[src/rtl/calc_pkg.sv]
// calc_pkg: calculator number format and display character codes
package calc_pkg;
  localparam int NumDigits = 8;
  localparam int ExpWidth = 5;
  localparam int IdxWidth = $clog2(NumDigits) + 1;
  typedef struct packed {
    logic                      error;
    logic                      sign;
    logic [ExpWidth-1:0]       exponent;
    logic [NumDigits-1:0][3:0] significand;
  } num_t;
  localparam logic [7:0] CharMinus = 8'h2D;
  localparam logic [7:0] CharPoint = 8'h2E;
  localparam logic [7:0] CharError = 8'h45;
  localparam logic [7:0] CharZero  = 8'h30;
endpackage

[src/rtl/num_trim_len.sv]
// num_trim_len: index of the lowest nonzero digit, NumDigits when all digits are zero
`ifdef NUM_SERIALIZER_TRIM_EN
module num_trim_len
  import calc_pkg::*;
(
  input  logic [NumDigits-1:0][3:0] significand,
  output logic [IdxWidth-1:0]       lo
);
  always_comb begin
    lo = IdxWidth'(NumDigits);
    for (int i = NumDigits - 1; i >= 0; i--) lo = (significand[i] != 4'd0) ? IdxWidth'(i) : lo;
  end
endmodule
`endif

[src/rtl/num_serializer.sv]
// num_serializer: prints one calc_pkg::num_t as ASCII characters over valid/ready.
// NUM_SERIALIZER_TRIM_EN suppresses trailing zero fraction digits (and a bare point).
module num_serializer
  import calc_pkg::*;
(
  input  logic                     clk_i,
  input  logic                     rst_i,
  input  logic [$bits(num_t)-1:0]  num_i,
  input  logic                     in_valid_i,
  output logic                     in_ready_o,
  output logic [7:0]               char_o,
  output logic                     char_valid_o,
  input  logic                     char_ready_i,
  output logic                     char_last_o
);
  localparam logic [2:0] Idle = 3'd0, Sign = 3'd1, Lead0 = 3'd2, Int = 3'd3,
                         Point = 3'd4, Frac = 3'd5, Err = 3'd6;
  logic [2:0] state, state_n;
  logic [IdxWidth-1:0] idx, idx_n, lo, int_end, frac_top;
  num_t r, in;
  logic has_frac, hs_in, hs_out, last;
  assign in = num_t'(num_i);
  assign in_ready_o = (state == Idle) && !rst_i;
  assign hs_in = in_valid_i && in_ready_o;
  assign hs_out = char_valid_o && char_ready_i;
`ifdef NUM_SERIALIZER_TRIM_EN
  num_trim_len u_trim (.significand(r.significand), .lo(lo));
`else
  assign lo = '0;
`endif
  // int_end is the last integer digit index; the fraction starts just below it
  assign int_end = IdxWidth'(NumDigits - int'(r.exponent));
  assign frac_top = int_end - 1'b1;
  assign has_frac = (int'(r.exponent) < NumDigits) && (lo <= frac_top);
  assign last = (state == Err) || (state == Lead0 && !has_frac) ||
                (state == Int && idx == int_end && !has_frac) || (state == Frac && idx == lo);
  assign char_valid_o = state != Idle;
  assign char_last_o = last;
  assign char_o = state == Sign  ? CharMinus :
                  state == Lead0 ? CharZero  :
                  state == Point ? CharPoint :
                  state == Err   ? CharError :
                  (state == Int || state == Frac) ? CharZero + {4'd0, r.significand[idx[IdxWidth-2:0]]} :
                  8'h00;
  // Next state always names a state that emits a character, so no bubbles
  always_comb begin
    state_n = state;
    idx_n = idx;
    if (hs_in) begin
      state_n = (in.error || int'(in.exponent) > NumDigits) ? Err :
                (in.sign && in.significand != '0) ? Sign :
                (in.exponent == '0) ? Lead0 : Int;
      idx_n = IdxWidth'(NumDigits - 1);
    end else if (hs_out) begin
      if (last) state_n = Idle;
      else begin
        case (state)
          Sign: begin
            state_n = (r.exponent == '0) ? Lead0 : Int;
            idx_n = IdxWidth'(NumDigits - 1);
          end
          Lead0: state_n = Point;
          Int: begin
            state_n = (idx == int_end) ? Point : Int;
            idx_n = (idx == int_end) ? idx : idx - 1'b1;
          end
          Point: begin
            state_n = Frac;
            idx_n = frac_top;
          end
          Frac: idx_n = idx - 1'b1;
          default: state_n = Idle;
        endcase
      end
    end
  end
  always_ff @(posedge clk_i or posedge rst_i) begin
    if (rst_i) begin
      state <= Idle;
      idx <= '0;
      r <= '0;
    end else begin
      state <= state_n;
      idx <= idx_n;
      if (hs_in) r <= in;
    end
  end
endmodule

[config.mk]
export PLATFORM = asap7
export DESIGN_NAME = num_serializer
export DESIGN_NICKNAME = d
export VERILOG_FILES = /design/src/rtl/calc_pkg.sv /design/src/rtl/num_trim_len.sv /design/src/rtl/num_serializer.sv
export SDC_FILE = /design/constraint.sdc
export NUM_CORES = 1
export LEC_CHECK = 0
export ABC_AREA = 1
export ABC_CLOCK_PERIOD_IN_PS = 375
export BUFFER_PORTS_ARGS = -buffer_cell BUFx3_ASAP7_75t_R
export CAP_MARGIN = 10
export CORE_MARGIN = 0.75
export CORE_UTILIZATION = 52
export CORNER = TC
export DETAILED_ROUTE_END_ITERATION = 16
export GPL_TIMING_DRIVEN = 0
export PLACE_DENSITY = 0.78
export SLEW_MARGIN = 15
export SYNTH_ARGS = -nofsm -noshare
export SYNTH_HDL_FRONTEND = slang
export SYNTH_SLANG_ARGS = --single-unit
[constraint.sdc]
# times in ps, capacitances in fF
create_clock -name clk_i -period 375 [get_ports clk_i]
set_input_delay 56.25 -clock clk_i [delete_from_list [all_inputs] [get_ports clk_i]]
set_output_delay 56.25 -clock clk_i [all_outputs]
set_load 5 [all_outputs]
# Word level (Yosys, flattened, before mapping)
# Index checks and enable logic that the tools add are counted.
dict set report word_totals {
  output_inout_bits 11
  regBits 44
  elab_cells 76
}
dict set report op_classes {
  n_lt_le_gt_ge 4
  addsub 4
  eq_ne 10
  reduce_logical 26
  mux 21
}
# cell count
set op_table {}
lappend op_table {{2-to-1 mux 7 bit} 5}
lappend op_table {{nonzero test 32 bit} 1}
lappend op_table {{2-to-1 mux 4 bit} 5}
lappend op_table {{one-hot mux 4 bit (4 select lines)} 1}
lappend op_table {{2-to-1 mux 3 bit} 5}
lappend op_table {{one-hot mux 3 bit (5 select lines)} 1}
lappend op_table {{binary-select mux 4 bit (select 3 bit)} 1}
lappend op_table {{logical NOT 5 bit} 2}
lappend op_table {{== test 3 bit, second input constant} 3}
lappend op_table {{logical AND 1 bit} 9}
lappend op_table {{subtractor 4 x 1 -> 4 bit, second input constant} 2}
lappend op_table {{adder 6 x 4 -> 7 bit, first input constant} 1}
lappend op_table {{== test 3 x 2 -> 1 bit, second input constant} 2}
lappend op_table {{inequality test 3 bit, second input constant} 2}
lappend op_table {{> comparator 5 x 4 -> 1 bit, second input constant} 1}
lappend op_table {{logical OR 1 bit} 5}
lappend op_table {{< comparator 5 x 4 -> 1 bit, second input constant} 1}
lappend op_table {{nonzero test 5 bit} 1}
lappend op_table {{== test 4 bit} 1}
lappend op_table {{<= comparator 1 x 4 -> 1 bit, first input constant} 1}
lappend op_table {{logical NOT 4 bit} 1}
lappend op_table {{< comparator 3 x 4 -> 1 bit, second input constant} 1}
lappend op_table {{AND reduction 4 bit} 1}
lappend op_table {{subtractor 4 bit, first input constant} 1}
lappend op_table {{9 further kinds} 11}

# Depth between registers and ports, before layout
# Gate-level depths: netlist of run 1.
dict set report logic_depth {
  word_depth 12
  ltp_mapped 12
}

# Worst setup path after synthesis of run 1
# OpenSTA, ideal clock, no wires.
dict set report synth_timing {
  kind {input to register}
  from {in rst_i}
  to {reg r[10] in the netlist's numbering}
  required_ps 355.8
  path_slack_ps -7.8
  arrival_time_ps 363.6
  path_stages 6
  cell_sequence {INVx1 -> AND3x1 -> BUFx6f -> BUFx2 -> BUFx2 -> AO21x1}
}
dict set report synth_via {
  elab_chain_len 3
}
# element line
set synth_lines {}
lappend synth_lines {{start, declared} num_serializer.sv:7} ;# input logic rst_i,
lappend synth_lines {{logical NOT 1 bit (no source line)} n/a}
lappend synth_lines {{logical AND 1 bit} num_serializer.sv:23} ;# assign in_ready_o = (state == Idle) && !rst_i;
lappend synth_lines {{logical AND 1 bit} num_serializer.sv:24} ;# assign hs_in = in_valid_i && in_ready_o;
lappend synth_lines {{end signal, assigned} num_serializer.sv:85} ;# if (hs_in) r <= in;
lappend synth_lines {{end, declared} num_serializer.sv:20} ;# num_t r, in;
# No other way between the ends.
# A chain may end at the register's enable or synchronous reset.

# Worst setup path after layout of run 1
dict set report layout_timing {
  from {reg state[2]}
  to {out char_o[0]}
}
dict set report layout_via {
  elab_chain_len 7
}
# element line
set layout_lines {}
lappend layout_lines {{start, declared} num_serializer.sv:18} ;# logic [2:0] state, state_n;
lappend layout_lines {{start signal, assigned} num_serializer.sv:79} ;# state <= Idle;
lappend layout_lines {{start signal, assigned} num_serializer.sv:83} ;# state <= state_n;
lappend layout_lines {{== test 3 x 2 -> 1 bit or == test 3 bit (tied branches)} num_serializer.sv:43} ;# (state == Int || state == Frac) ? CharZero + {4'd0, r.significand[idx[IdxWidth-2:0]]} :
lappend layout_lines {{logical OR 1 bit} num_serializer.sv:43}
lappend layout_lines {{2-to-1 mux 7 bit} num_serializer.sv:43}
lappend layout_lines {{2-to-1 mux 7 bit} num_serializer.sv:42} ;# state == Err ? CharError :
lappend layout_lines {{2-to-1 mux 7 bit} num_serializer.sv:41} ;# state == Point ? CharPoint :
lappend layout_lines {{2-to-1 mux 7 bit} num_serializer.sv:40} ;# state == Lead0 ? CharZero :
lappend layout_lines {{2-to-1 mux 7 bit (*)} num_serializer.sv:39} ;# assign char_o = state == Sign ? CharMinus :
lappend layout_lines {{end, declared} num_serializer.sv:11} ;# output logic [7:0] char_o,
# Every way passes the cells marked *; elsewhere a longest branch is shown, timed or not.

==> summary.txt, run 1 <==
Asr flop ratio synth - 1.000
WL/cell - 1.682 um
Final worst slack - -2.395 ps
Root Driver - BUFx2
Largest net degree at the start of global routing - 47
Vias per Instance - 6.293
XOR/XNOR Fraction of Synth Area - 0.03139
Pins Over Slew Limit - 0
Synth Flop Type - DFFASRHQNx1
Slew HR - 0.3280
Initial Util - 0.5318
Worst-path fanout max - 5
Fin crit period - 377.4 ps
Failing checks - setup timing
FP Rows - 33
Main combinational cell family by area after synthesis - simple AND/OR/NAND/NOR gates
Chip width - 10.57 um
Max cap viols - 0
WP data arrival - 321 ps
Multi-input logic area - 23.37 um^2
Maximum vdd drop - 5.120 mV
DR DRC count - 0
Port buffer count - 52
FMAX - 2650 MHz
Num CTS Buffers - 5
Count leader, synth - AO21x1
Total wire length - 868 um
Post-Place Setup Slack - 2.615 ps
Post-synth top area share - 0.3903
Die Area - 111.6 um^2
Post-Syn Area per Cell - 0.1315 um^2
Initial drt markers - 59
Drt pass-1 iters - 2
Unique masters post-synth - 33
Critical path launch point type - flip-flop
Pwr/cell area - 18980 nW/um^2
Fillers - 477
CTS clk-pin slew, worst paths - 43 ps
GR Util All Layers - 0.09865
Least-Margin Pin Slew - 215.0 ps
Nets - 493
Largest area contributor in the netlist - DFFASRHQNx1
RSZ-0062 raised after global routing - true
FF+latch count, synth - 44
Post-Synthesis Cells - 325
WHS - 9.549 ps
Core area - 80.35 um^2
Synth Warn # - 1
Crit Path Class - flip-flop to primary output
Share of cells above drive strength 1 - 0.3022
Sequential fraction of the synthesis area - 0.3903
DP HPWL - 660.5 um
Final setup vio count - 1
Post-synthesis adder-cell area fraction - 0
Grt ovf - 0
Ant diodes - 0
Fin. Hold Viols - 0
Setup Skew - 4.531 ps
Vias in the first global route - 3083
CTS tree - done
Power Total - 1.036 mW
Status - complete, but fails checks
H-Tree Depth - 2
Final cycle utilization of the critical path - 1.006
Worst hold path type - input pin to flip-flop
Post-synth top cells - AO21x1 (70), NOR2x1 (53), DFFASRHQNx1 (44), NAND2x1 (30), INVx1 (24)
Fin Setup TNS - -2.395 ps
Leakage - 39.02 nW
# clock sinks - 44
Via count - 3247
Gpl congestion - 0.5684
Data required, critical path - 319 ps
Sequential cell area - 16.68 um^2
P&R area growth vs syn - 27.67%
Area contributors post-synth - DFFASRHQNx1 (39%), AO21x1 (14%), NOR2x1 (11%)
Compound-gate portion of the synthesized area - 0.2358
Post-Synthesis Cell Area - 42.73 um^2
First-pass GRT wire length - 1.405 mm
Clk Latency, worst-skew pair - 55 ps
IO Count - 54
CP Capture Type - primary output
Antenna Violating Nets Remaining - 0
Die Y - 10.57 um
Simple-Gate Fraction of Synth Area - 0.2781
Clock buffer depth - 2
==> cell type report <==
type / count / share of cell area
Multi-Input combinational cell: 236 / 0.4284
Timing Repair Buffer: 75 / 0.1245
Inverter: 27 / 0.02565
Clock inverter: 1 / 0.001603
Buffer: 16 / 0.03234
Tie cell: 45 / 0.03608
Sequential cell: 44 / 0.3057
Tap cell: 66 / 0.03528
Clock buffer: 6 / 0.01042
==> registers in the layout, indices dropped and copies added, names as in the netlist <==
signal / flops
idx: 4
r: 37
state: 3
==> what timing repair did <==
action                     CTS  global route
hold buffers                 0             0
resized for setup           16             9
setup endpoints to repair    5             5
pin swaps                    2             4
setup buffers               14             9
==> placed cells by master (no fill, tap or decap) <==
cell / synthesis / layout
AND2x2: 5 / 5
AND3x1: 6 / 5
AND3x2: 0 / 1
AO21x1: 70 / 70
AO221x1: 1 / 1
AO32x1: 1 / 1
AOI21x1: 14 / 14
BUFx10: 0 / 1
BUFx12f: 0 / 1
BUFx2: 10 / 14
BUFx3: 2 / 70
BUFx4f: 1 / 3
BUFx6f: 2 / 8
DFFASRHQNx1: 44 / 44
INVx1: 24 / 19
INVx2: 2 / 5
INVx3: 1 / 1
INVx4: 0 / 2
INVx6: 0 / 1
NAND2x1: 30 / 29
NAND2x2: 9 / 10
NAND3x2: 1 / 1
NOR2x1: 53 / 53
NOR2x2: 2 / 2
NOR3x1: 1 / 1
OA211x2: 2 / 2
OA21x2: 5 / 5
OAI21x1: 10 / 10
OAI22x1: 1 / 1
OR3x1: 9 / 9
OR4x1: 8 / 8
TIEHIx1: 1 / 44
TIELOx1: 1 / 1
XNOR2x1: 1 / 1
XNOR2x2: 1 / 1
XOR2x1: 3 / 3
XOR2x2: 3 / 3
==> routing by layer <==
| metal | track usage | up-vias | wire length [um] |
|---|---|---|---|
| M1 | - | 1271 | - |
| M2 | 0.2292 | 1748 | 317 |
| M3 | 0.2029 | 195 | 444 |
| M4 | 0.02193 | 33 | 80 |
| M5 | 0.02626 | 0 | 26 |
| M6 | 0 | 0 | 0 |
| M7 | 0 | - | 0 |
==> worst paths after layout <==
check,startpoint,endpoint,slack [ps],cells after the start
worst max-delay path,state[2],char_o[0],-2,7
worst min-delay path,num_i[15],r[15],10,2
worst max register to register,r[35],idx[2],51,10
worst min register to register,r[11],r[11],73,2
max in group asynchronous,rst_i,idx[3],288,2
min in group asynchronous,rst_i,state[2],32,2
==> worst max-delay path, stage by stage (launching register included) <==
cell,delay [ps]
DFFASRHQNx1,85
NAND2x1,31
NOR2x1,24
NOR2x2,21
INVx3,12
OA211x2,38
OR3x1,29
BUFx3,25
==> cells by family after synthesis <==
kind of cell / after synthesis
other cells: 2
xor+xnor: 8
compound gates: 104
buf+inv: 43
flops: 44
simple gates: 124
==> per-stage QoR <==
stage | instances | area, um^2 | util
2_1_floorplan | 368 | 44.63 | -
3_3_place_gp | 486 | 51.10 | 0.6360
3_5_place_dp | 486 | 51.10 | 0.6360
4_1_cts | 507 | 53.44 | 0.6650
5_1_grt | 516 | 54.56 | 0.6790
6_report | 516 | 54.56 | 0.6790
==> power by group <==
part | internal, mW | switching (mW)
clock network | 0.0261 | 0.0446
logic | 0.326 | 0.345
registers | 0.233 | 0.0612
Power figures use the tool's default switching activity.
==> inputs of run 2 (changes only) <==
--- a/config.mk
+++ b/config.mk
@@ -7,13 +7,14 @@
 export LEC_CHECK = 0
 export ABC_AREA = 1
 export ABC_CLOCK_PERIOD_IN_PS = 375
-export BUFFER_PORTS_ARGS = -buffer_cell BUFx3_ASAP7_75t_R
+export BUFFER_PORTS_ARGS = -buffer_cell BUFx4_ASAP7_75t_R
 export CAP_MARGIN = 10
 export CORE_MARGIN = 0.75
 export CORE_UTILIZATION = 52
 export CORNER = TC
 export DETAILED_ROUTE_END_ITERATION = 16
 export GPL_TIMING_DRIVEN = 0
+export MAX_ROUTING_LAYER = M5
 export PLACE_DENSITY = 0.78
 export SLEW_MARGIN = 15
 export SYNTH_ARGS = -nofsm -noshare
==> summary.txt, run 2 (synthesis gave the netlist of run 1 again) <==
Least-Margin Pin Slew - 205.3 ps (-9.737 ps)
# clock sinks - 44 (unchanged)
FMAX - 2632 MHz (-0.68%)
Worst hold path type - input pin to flip-flop
Largest net degree at the start of global routing - 47 (unchanged)
Switching power - 449.2 uW (-0.31%)
Root Driver - BUFx2
Initial drt markers - 40 (-32%)
FP Rows - 33 (unchanged)
Initial Util - 0.5318 (unchanged)
H-Tree Depth - 2 (unchanged)
Final cycle utilization of the critical path - 1.013 (+0.006877)
Leading cell types in the layout, fill and taps excluded - AO21x1 (70), NOR2x1 (53), BUFx4 (49), DFFASRHQNx1 (44), TIEHIx1 (44)
Sw frac - 0.4303 (-0.004757)
Failing checks - setup timing
Fin crit period - 380.0 ps (+2.579 ps)
Pins Over Slew Limit - 0 (unchanged)
CP Capture Type - primary output
CP max stage delay - 70 ps (-15 ps)
DR DRC count - 0 (unchanged)
Via count - 3184 (-1.9%)
Fin Setup TNS - -4.973 ps (-2.579 ps)
Leakage - 40.15 nW (+2.9%)
CP Cell Sequence - BUFx6f > BUFx3 > AO21x1 > AOI21x1 > OR3x1 > OA211x2 > OR3x1 > BUFx6f
Area of placed instances - 51.86 um^2 (+1.5%)
Setup Skew - 5.495 ps (+0.9642 ps)
Gpl congestion - 0.6301 (+11%)
Crit Path Class - flip-flop to primary output
RSZ-0062 raised after global routing - true
Clock buffer depth - 2 (unchanged)
Data required, critical path - 319 ps (about the same)
P_int - 594.6 uW (+1.6%)
GR Util All Layers - 0.1291 (+0.03050)
Max reg flops - 37 (unchanged)
Antenna Violating Nets Remaining - 0 (unchanged)
R2R setup slack - 45 ps (-6 ps)
Worst-path fanout max - 3 (-2)
CTS tree - done
Status - complete, but fails checks
Power Total - 1.044 mW (+0.79%)
Share of cells above drive strength 1 - 0.2962 (-0.006008)
Maximum vdd drop - 5.209 mV (+1.7%)
DP HPWL - 669.2 um (+1.3%)
IO Count - 54 (unchanged)
Share of power burned in registers - 0.282 (-0.002)
Nets - 491 (-0.41%)
Vias per Instance - 6.183 (-1.7%)
Fillers - 449 (-5.9%)
Clock share of power - 0.068 (about the same)
Slew HR - 0.3584 (+0.03043)
Ant diodes - 0 (unchanged)
Num CTS Buffers - 5 (unchanged)
Comb pwr share - 0.650 (+0.002)
Drt pass-1 iters - 4 (+2)
First-pass GRT wire length - 1.412 mm (+0.50%)
Family with the most delay on the worst path - flip-flops
Grt ovf - 0 (unchanged)
Finished Cell Area - 55.36 um^2 (+1.5%)
P&R area growth vs syn - 29.55%
Total wire length - 858 um (-1.2%)
Fin. Hold Viols - 0 (unchanged)
WP data arrival - 324 ps (+3 ps)
Vias in the first global route - 3086 (+0.097%)
# hold bufs at CTS - 0 (unchanged)
Pwr/cell area - 18850 nW/um^2 (-0.67%)
Register with the most flip-flops - r
Final worst slack - -4.973 ps (-2.579 ps)
Biggest regs - r x37, idx x4, state x3
Die Y - 10.57 um (unchanged)
WP buf/inv - 3 (+1)
Port buffer count - 52 (unchanged)
Clk Latency, worst-skew pair - 55 ps (about the same)
Core area - 80.35 um^2 (unchanged)
Critical path launch point type - flip-flop
Die Area - 111.6 um^2 (unchanged)
CTS clk-pin slew, worst paths - 42 ps (about the same)
WHS - 19.80 ps (+10.26 ps)
Slowest CP cell - DFFASRHQNx1
Max cap viols - 0 (unchanged)
WL/cell - 1.666 um (-0.96%)
Chip width - 10.57 um (unchanged)
Commonest non-fill, non-tap cell in the layout - AO21x1
Final setup vio count - 1 (unchanged)
==> run 2: changes by cell type in the layout (fill, tap and decap cells not counted) <==
cell and delta:
BUFx3 -52, BUFx4 +49, BUFx12f +2, BUFx10 -1
BUFx2 +1, BUFx6f -1, BUFx8 +1, INVx1 +1
INVx2 -1, NAND2x1 +1, NAND2x2 -1
==> run 2: metal layers <==
layer	global-route usage	up-vias	routed length (um)
M1	-	1267	-
M2	0.2301	1696	316
M3	0.2063	189	440
M4	0.02083	32	75
M5	0.02549	0	26
M6	-	0	0
M7	-	-	0
==> run 2: final timing paths <==
kind / start / endpoint / cells after the start
setup / recovery: idx[0] / char_o[0] / 8
hold / removal: num_i[26] / r[26] / 2
setup reg to reg: r[34] / idx[3] / 10
hold reg to reg: r[14] / r[14] / 2
max in group asynchronous: rst_i / idx[1] / 2
min in group asynchronous: rst_i / state[0] / 2
==> run 2: area by class of cell <==
cell class	count	area (um^2)	area share
sequential	44	16.68	0.3013
tie	45	1.968	0.03555
tap	66	1.925	0.03476
timing repair buffer	73	7.509	0.1356
buffer	16	1.881	0.03397
clock buffer	7	0.6124	0.01106
inverter	27	1.385	0.02502
multi-input combinational	236	23.31	0.4211
clock inverter	1	0.08748	0.001580
==> run 2: power by group through the flow <==
stage / Clock, mW / Sequential [mW] / Combinational (mW)
6_report: 0.0710 / 0.294 / 0.678
5_1_grt: 0.0751 / 0.299 / 0.707
4_1_cts: 0.0709 / 0.294 / 0.654
3_5_place_dp: 0 / 0.304 / 0.596
3_3_place_gp: 0 / 0.304 / 0.589
2_1_floorplan: 0 / 0.293 / 0.510
==> run 2: what timing repair did <==
action                     CTS  global route
pin swaps                    2             2
setup endpoints to repair    5             5
setup buffers               15             6
gates resized for setup     18             6
==> run 2: per-stage QoR <==
step	utilization	instances	worst slack (ps)
finish	0.6890	515	-4.973
detailed placement	0.6454	486	-5.298
floorplan	-	368	37.14
global placement	0.6454	486	-3.615
global route	0.6890	515	-13.50
CTS	0.6781	509	-3.998
==> inputs of run 3 (changes only) <==
--- a/config.mk
+++ b/config.mk
@@ -16,6 +16,7 @@
 export GPL_TIMING_DRIVEN = 0
 export MAX_ROUTING_LAYER = M5
 export PLACE_DENSITY = 0.78
+export REMOVE_ABC_BUFFERS = 1
 export SLEW_MARGIN = 15
 export SYNTH_ARGS = -nofsm -noshare
 export SYNTH_HDL_FRONTEND = slang
==> summary.txt, run 3 (synthesis gave the netlist of run 1 again) <==
Status - complete, but fails checks
Failing checks - setup timing
Comb pwr share - 0.652 (+0.002)
Die Y - 10.57 um (unchanged)
Core area - 80.35 um^2 (unchanged)
First-pass GRT wire length - 1.429 mm (+1.2%)
Clock share of power - 0.071 (+0.003)
Initial Util - 0.5318 (unchanged)
FMAX - 2605 MHz (-1.0%)
Drt pass-1 iters - 3 (-1)
Fin crit period - 383.8 ps (+3.865 ps)
P&R area growth vs syn - 32.14%
Ant diodes - 0 (unchanged)
Gpl congestion - 0.6098 (-3.2%)
Clk Latency, worst-skew pair - 56 ps (about the same)
Number of cells on the critical path - 7 (-1)
Leading cell types in the layout, fill and taps excluded - AO21x1 (70), NOR2x1 (53), BUFx4 (48), DFFASRHQNx1 (44), TIEHIx1 (44)
CTS clk-pin slew, worst paths - 44 ps (+2 ps)
WP buf/inv - 2 (-1)
Family with the most delay on the worst path - simple AND/OR/NAND/NOR gates
Slew HR - 0.7888 (+0.4304)
Final worst slack - -8.838 ps (-3.865 ps)
Fin. Hold Viols - 0 (unchanged)
Antenna Violating Nets Remaining - 0 (unchanged)
Vias in the first global route - 3195 (+3.5%)
Final Non-Filler Cells - 522 (+1.4%)
DP HPWL - 639.9 um (-4.4%)
# clock sinks - 44 (unchanged)
Fillers - 470 (+4.7%)
Leakage - 42.64 nW (+6.2%)
Root Driver - BUFx2
CP max stage delay - 90 ps (+20 ps)
Total wire length - 866 um (+0.93%)
Placed insts - 479 (-1.4%)
Worst-path fanout max - 6 (+3)
Switching power - 456.1 uW (+1.5%)
Grt ovf - 0 (unchanged)
WL/cell - 1.659 um (-0.42%)
DR DRC count - 0 (unchanged)
Die Area - 111.6 um^2 (unchanged)
Clock buffer depth - 2 (unchanged)
Area of placed instances - 51.92 um^2 (+0.11%)
Pwr/cell area - 18800 nW/um^2 (-0.26%)
Maximum vdd drop - 5.806 mV (+11%)
Max cap viols - 0 (unchanged)
Via count - 3290 (+3.3%)
Chip width - 10.57 um (unchanged)
CTS tree - done
P_int - 605.7 uW (+1.9%)
Register with the most flip-flops - r
Nets - 498 (+1.4%)
Multi-input logic area - 23.31 um^2 (unchanged)
# hold bufs at CTS - 0 (unchanged)
H-Tree Depth - 2 (unchanged)
Critical path launch point type - flip-flop
RSZ-0062 raised after global routing - true
Commonest non-fill, non-tap cell in the layout - AO21x1
Num CTS Buffers - 5 (unchanged)
GR Util All Layers - 0.1290 (-0.0001553)
Vias per Instance - 6.303 (+1.9%)
Sw frac - 0.4296 (-0.0007766)
Finished Core Util - 0.7028 (+0.01379)
WP data arrival - 328 ps (+4 ps)
Worst hold path type - input pin to async pin
Pins Over Slew Limit - 0 (unchanged)
Initial drt markers - 78 (+95%)
Share of cells above drive strength 1 - 0.3092 (+0.01300)
Launching point of the worst reg2reg path - r[34]
Crit Path Class - flip-flop to primary output
Max reg flops - 37 (unchanged)
Slowest CP cell - DFFASRHQNx1
Final setup vio count - 1 (unchanged)
Least-Margin Pin Slew - 67.59 ps (-137.7 ps)
Worst reg2reg path depth - 10 (unchanged)
CP Capture Type - primary output
Power Total - 1.062 mW (+1.7%)
Finished Cell Area - 56.47 um^2 (+2.0%)
FP Rows - 33 (unchanged)
CP Cell Sequence - NAND2x1 > NOR2x1 > NOR2x2 > INVx3 > OA211x2 > OR3x1 > BUFx6f
Biggest regs - r x37, idx x4, state x3
Share of power burned in registers - 0.277 (-0.005)
IO Count - 54 (unchanged)
Final cycle utilization of the critical path - 1.024 (+0.01031)
Setup Skew - 5.340 ps (-0.1552 ps)
Largest net degree at the start of global routing - 21 (-55%)
Crit path launch - state[2]
Data required, critical path - 319 ps (about the same)
Port buffer count - 52 (unchanged)
Sequential cell area - 16.68 um^2 (unchanged)
-- run 3: cell count changes in the layout (fill, tap and decap cells not counted), sizes merged --
cell  before  now
INV       28   29
BUF       96  102
-- run 3: metal layers --
layer | share of wire | wire length, um | GRT usage | up-vias
M1 | - | - | - | 1282
M2 | 0.38 | 327 | 0.2246 | 1793
M3 | 0.52 | 446 | 0.2119 | 188
M4 | 0.081 | 70 | 0.02412 | 27
M5 | 0.025 | 22 | 0.02017 | 0
M6 | 0 | 0 | - | 0
M7 | 0 | 0 | - | -
-- run 3: stage by stage --
| step | TNS, ps | setup WS, ps | hold slack [ps] |
|---|---|---|---|
| final | -8.838 | -8.838 | 8.728 |
| after global routing | -36.46 | -15.36 | 5.589 |
| after CTS | -1.669 | -1.669 | 8.565 |
| after detailed placement | -324.2 | -98.02 | 74.89 |
| after global placement | -15225 | -409.0 | 75.75 |
| after floorplan | -9789 | -290.5 | 64.15 |
-- run 3: timing repair --
item / 4_1_cts / 5_1_grt
resized for setup: 12 / 9
setup endpoints to repair: 8 / 5
pin swaps: 3 / 6
setup buffers: 24 / 11
-- run 3: final timing paths --
check,slack [ps],to
worst max-delay path,-9,char_o[0]
worst min-delay path,9,r[20]
worst max register to register,42,idx[1]
worst min register to register,72,r[27]
max in group asynchronous,273,r[7]
min in group clk_i,19,r[2]
-- run 3: cell type report --
cell class	count	area share
multi-input combinational	236	0.4129
sequential	44	0.2954
timing repair buffer	96	0.1859
tie	45	0.03486
tap	66	0.03408
inverter	27	0.02401
clock buffer	6	0.01007
clock inverter	2	0.002840
-- run 3: worst register-to-register path: cells and delay by family, from the launching register on --
kind / cells / stage delay (ps)
xor gates and xnor gates: 1 / 35
AOI/OAI and AO/OA: 3 / 69
DFF: 1 / 89
and+or+nand+nor: 5 / 103
buffers and inverters: 1 / 26
-- run 3: power by group through the flow --
stage | Clock, mW | Sequential [mW] | Combinational, mW
after global routing | 0.0792 | 0.300 | 0.722
after floorplan | 0 | 0.313 | 0.474
final | 0.0751 | 0.294 | 0.692
after global placement | 0 | 0.327 | 0.549
after CTS | 0.0757 | 0.294 | 0.660
after detailed placement | 0 | 0.327 | 0.560
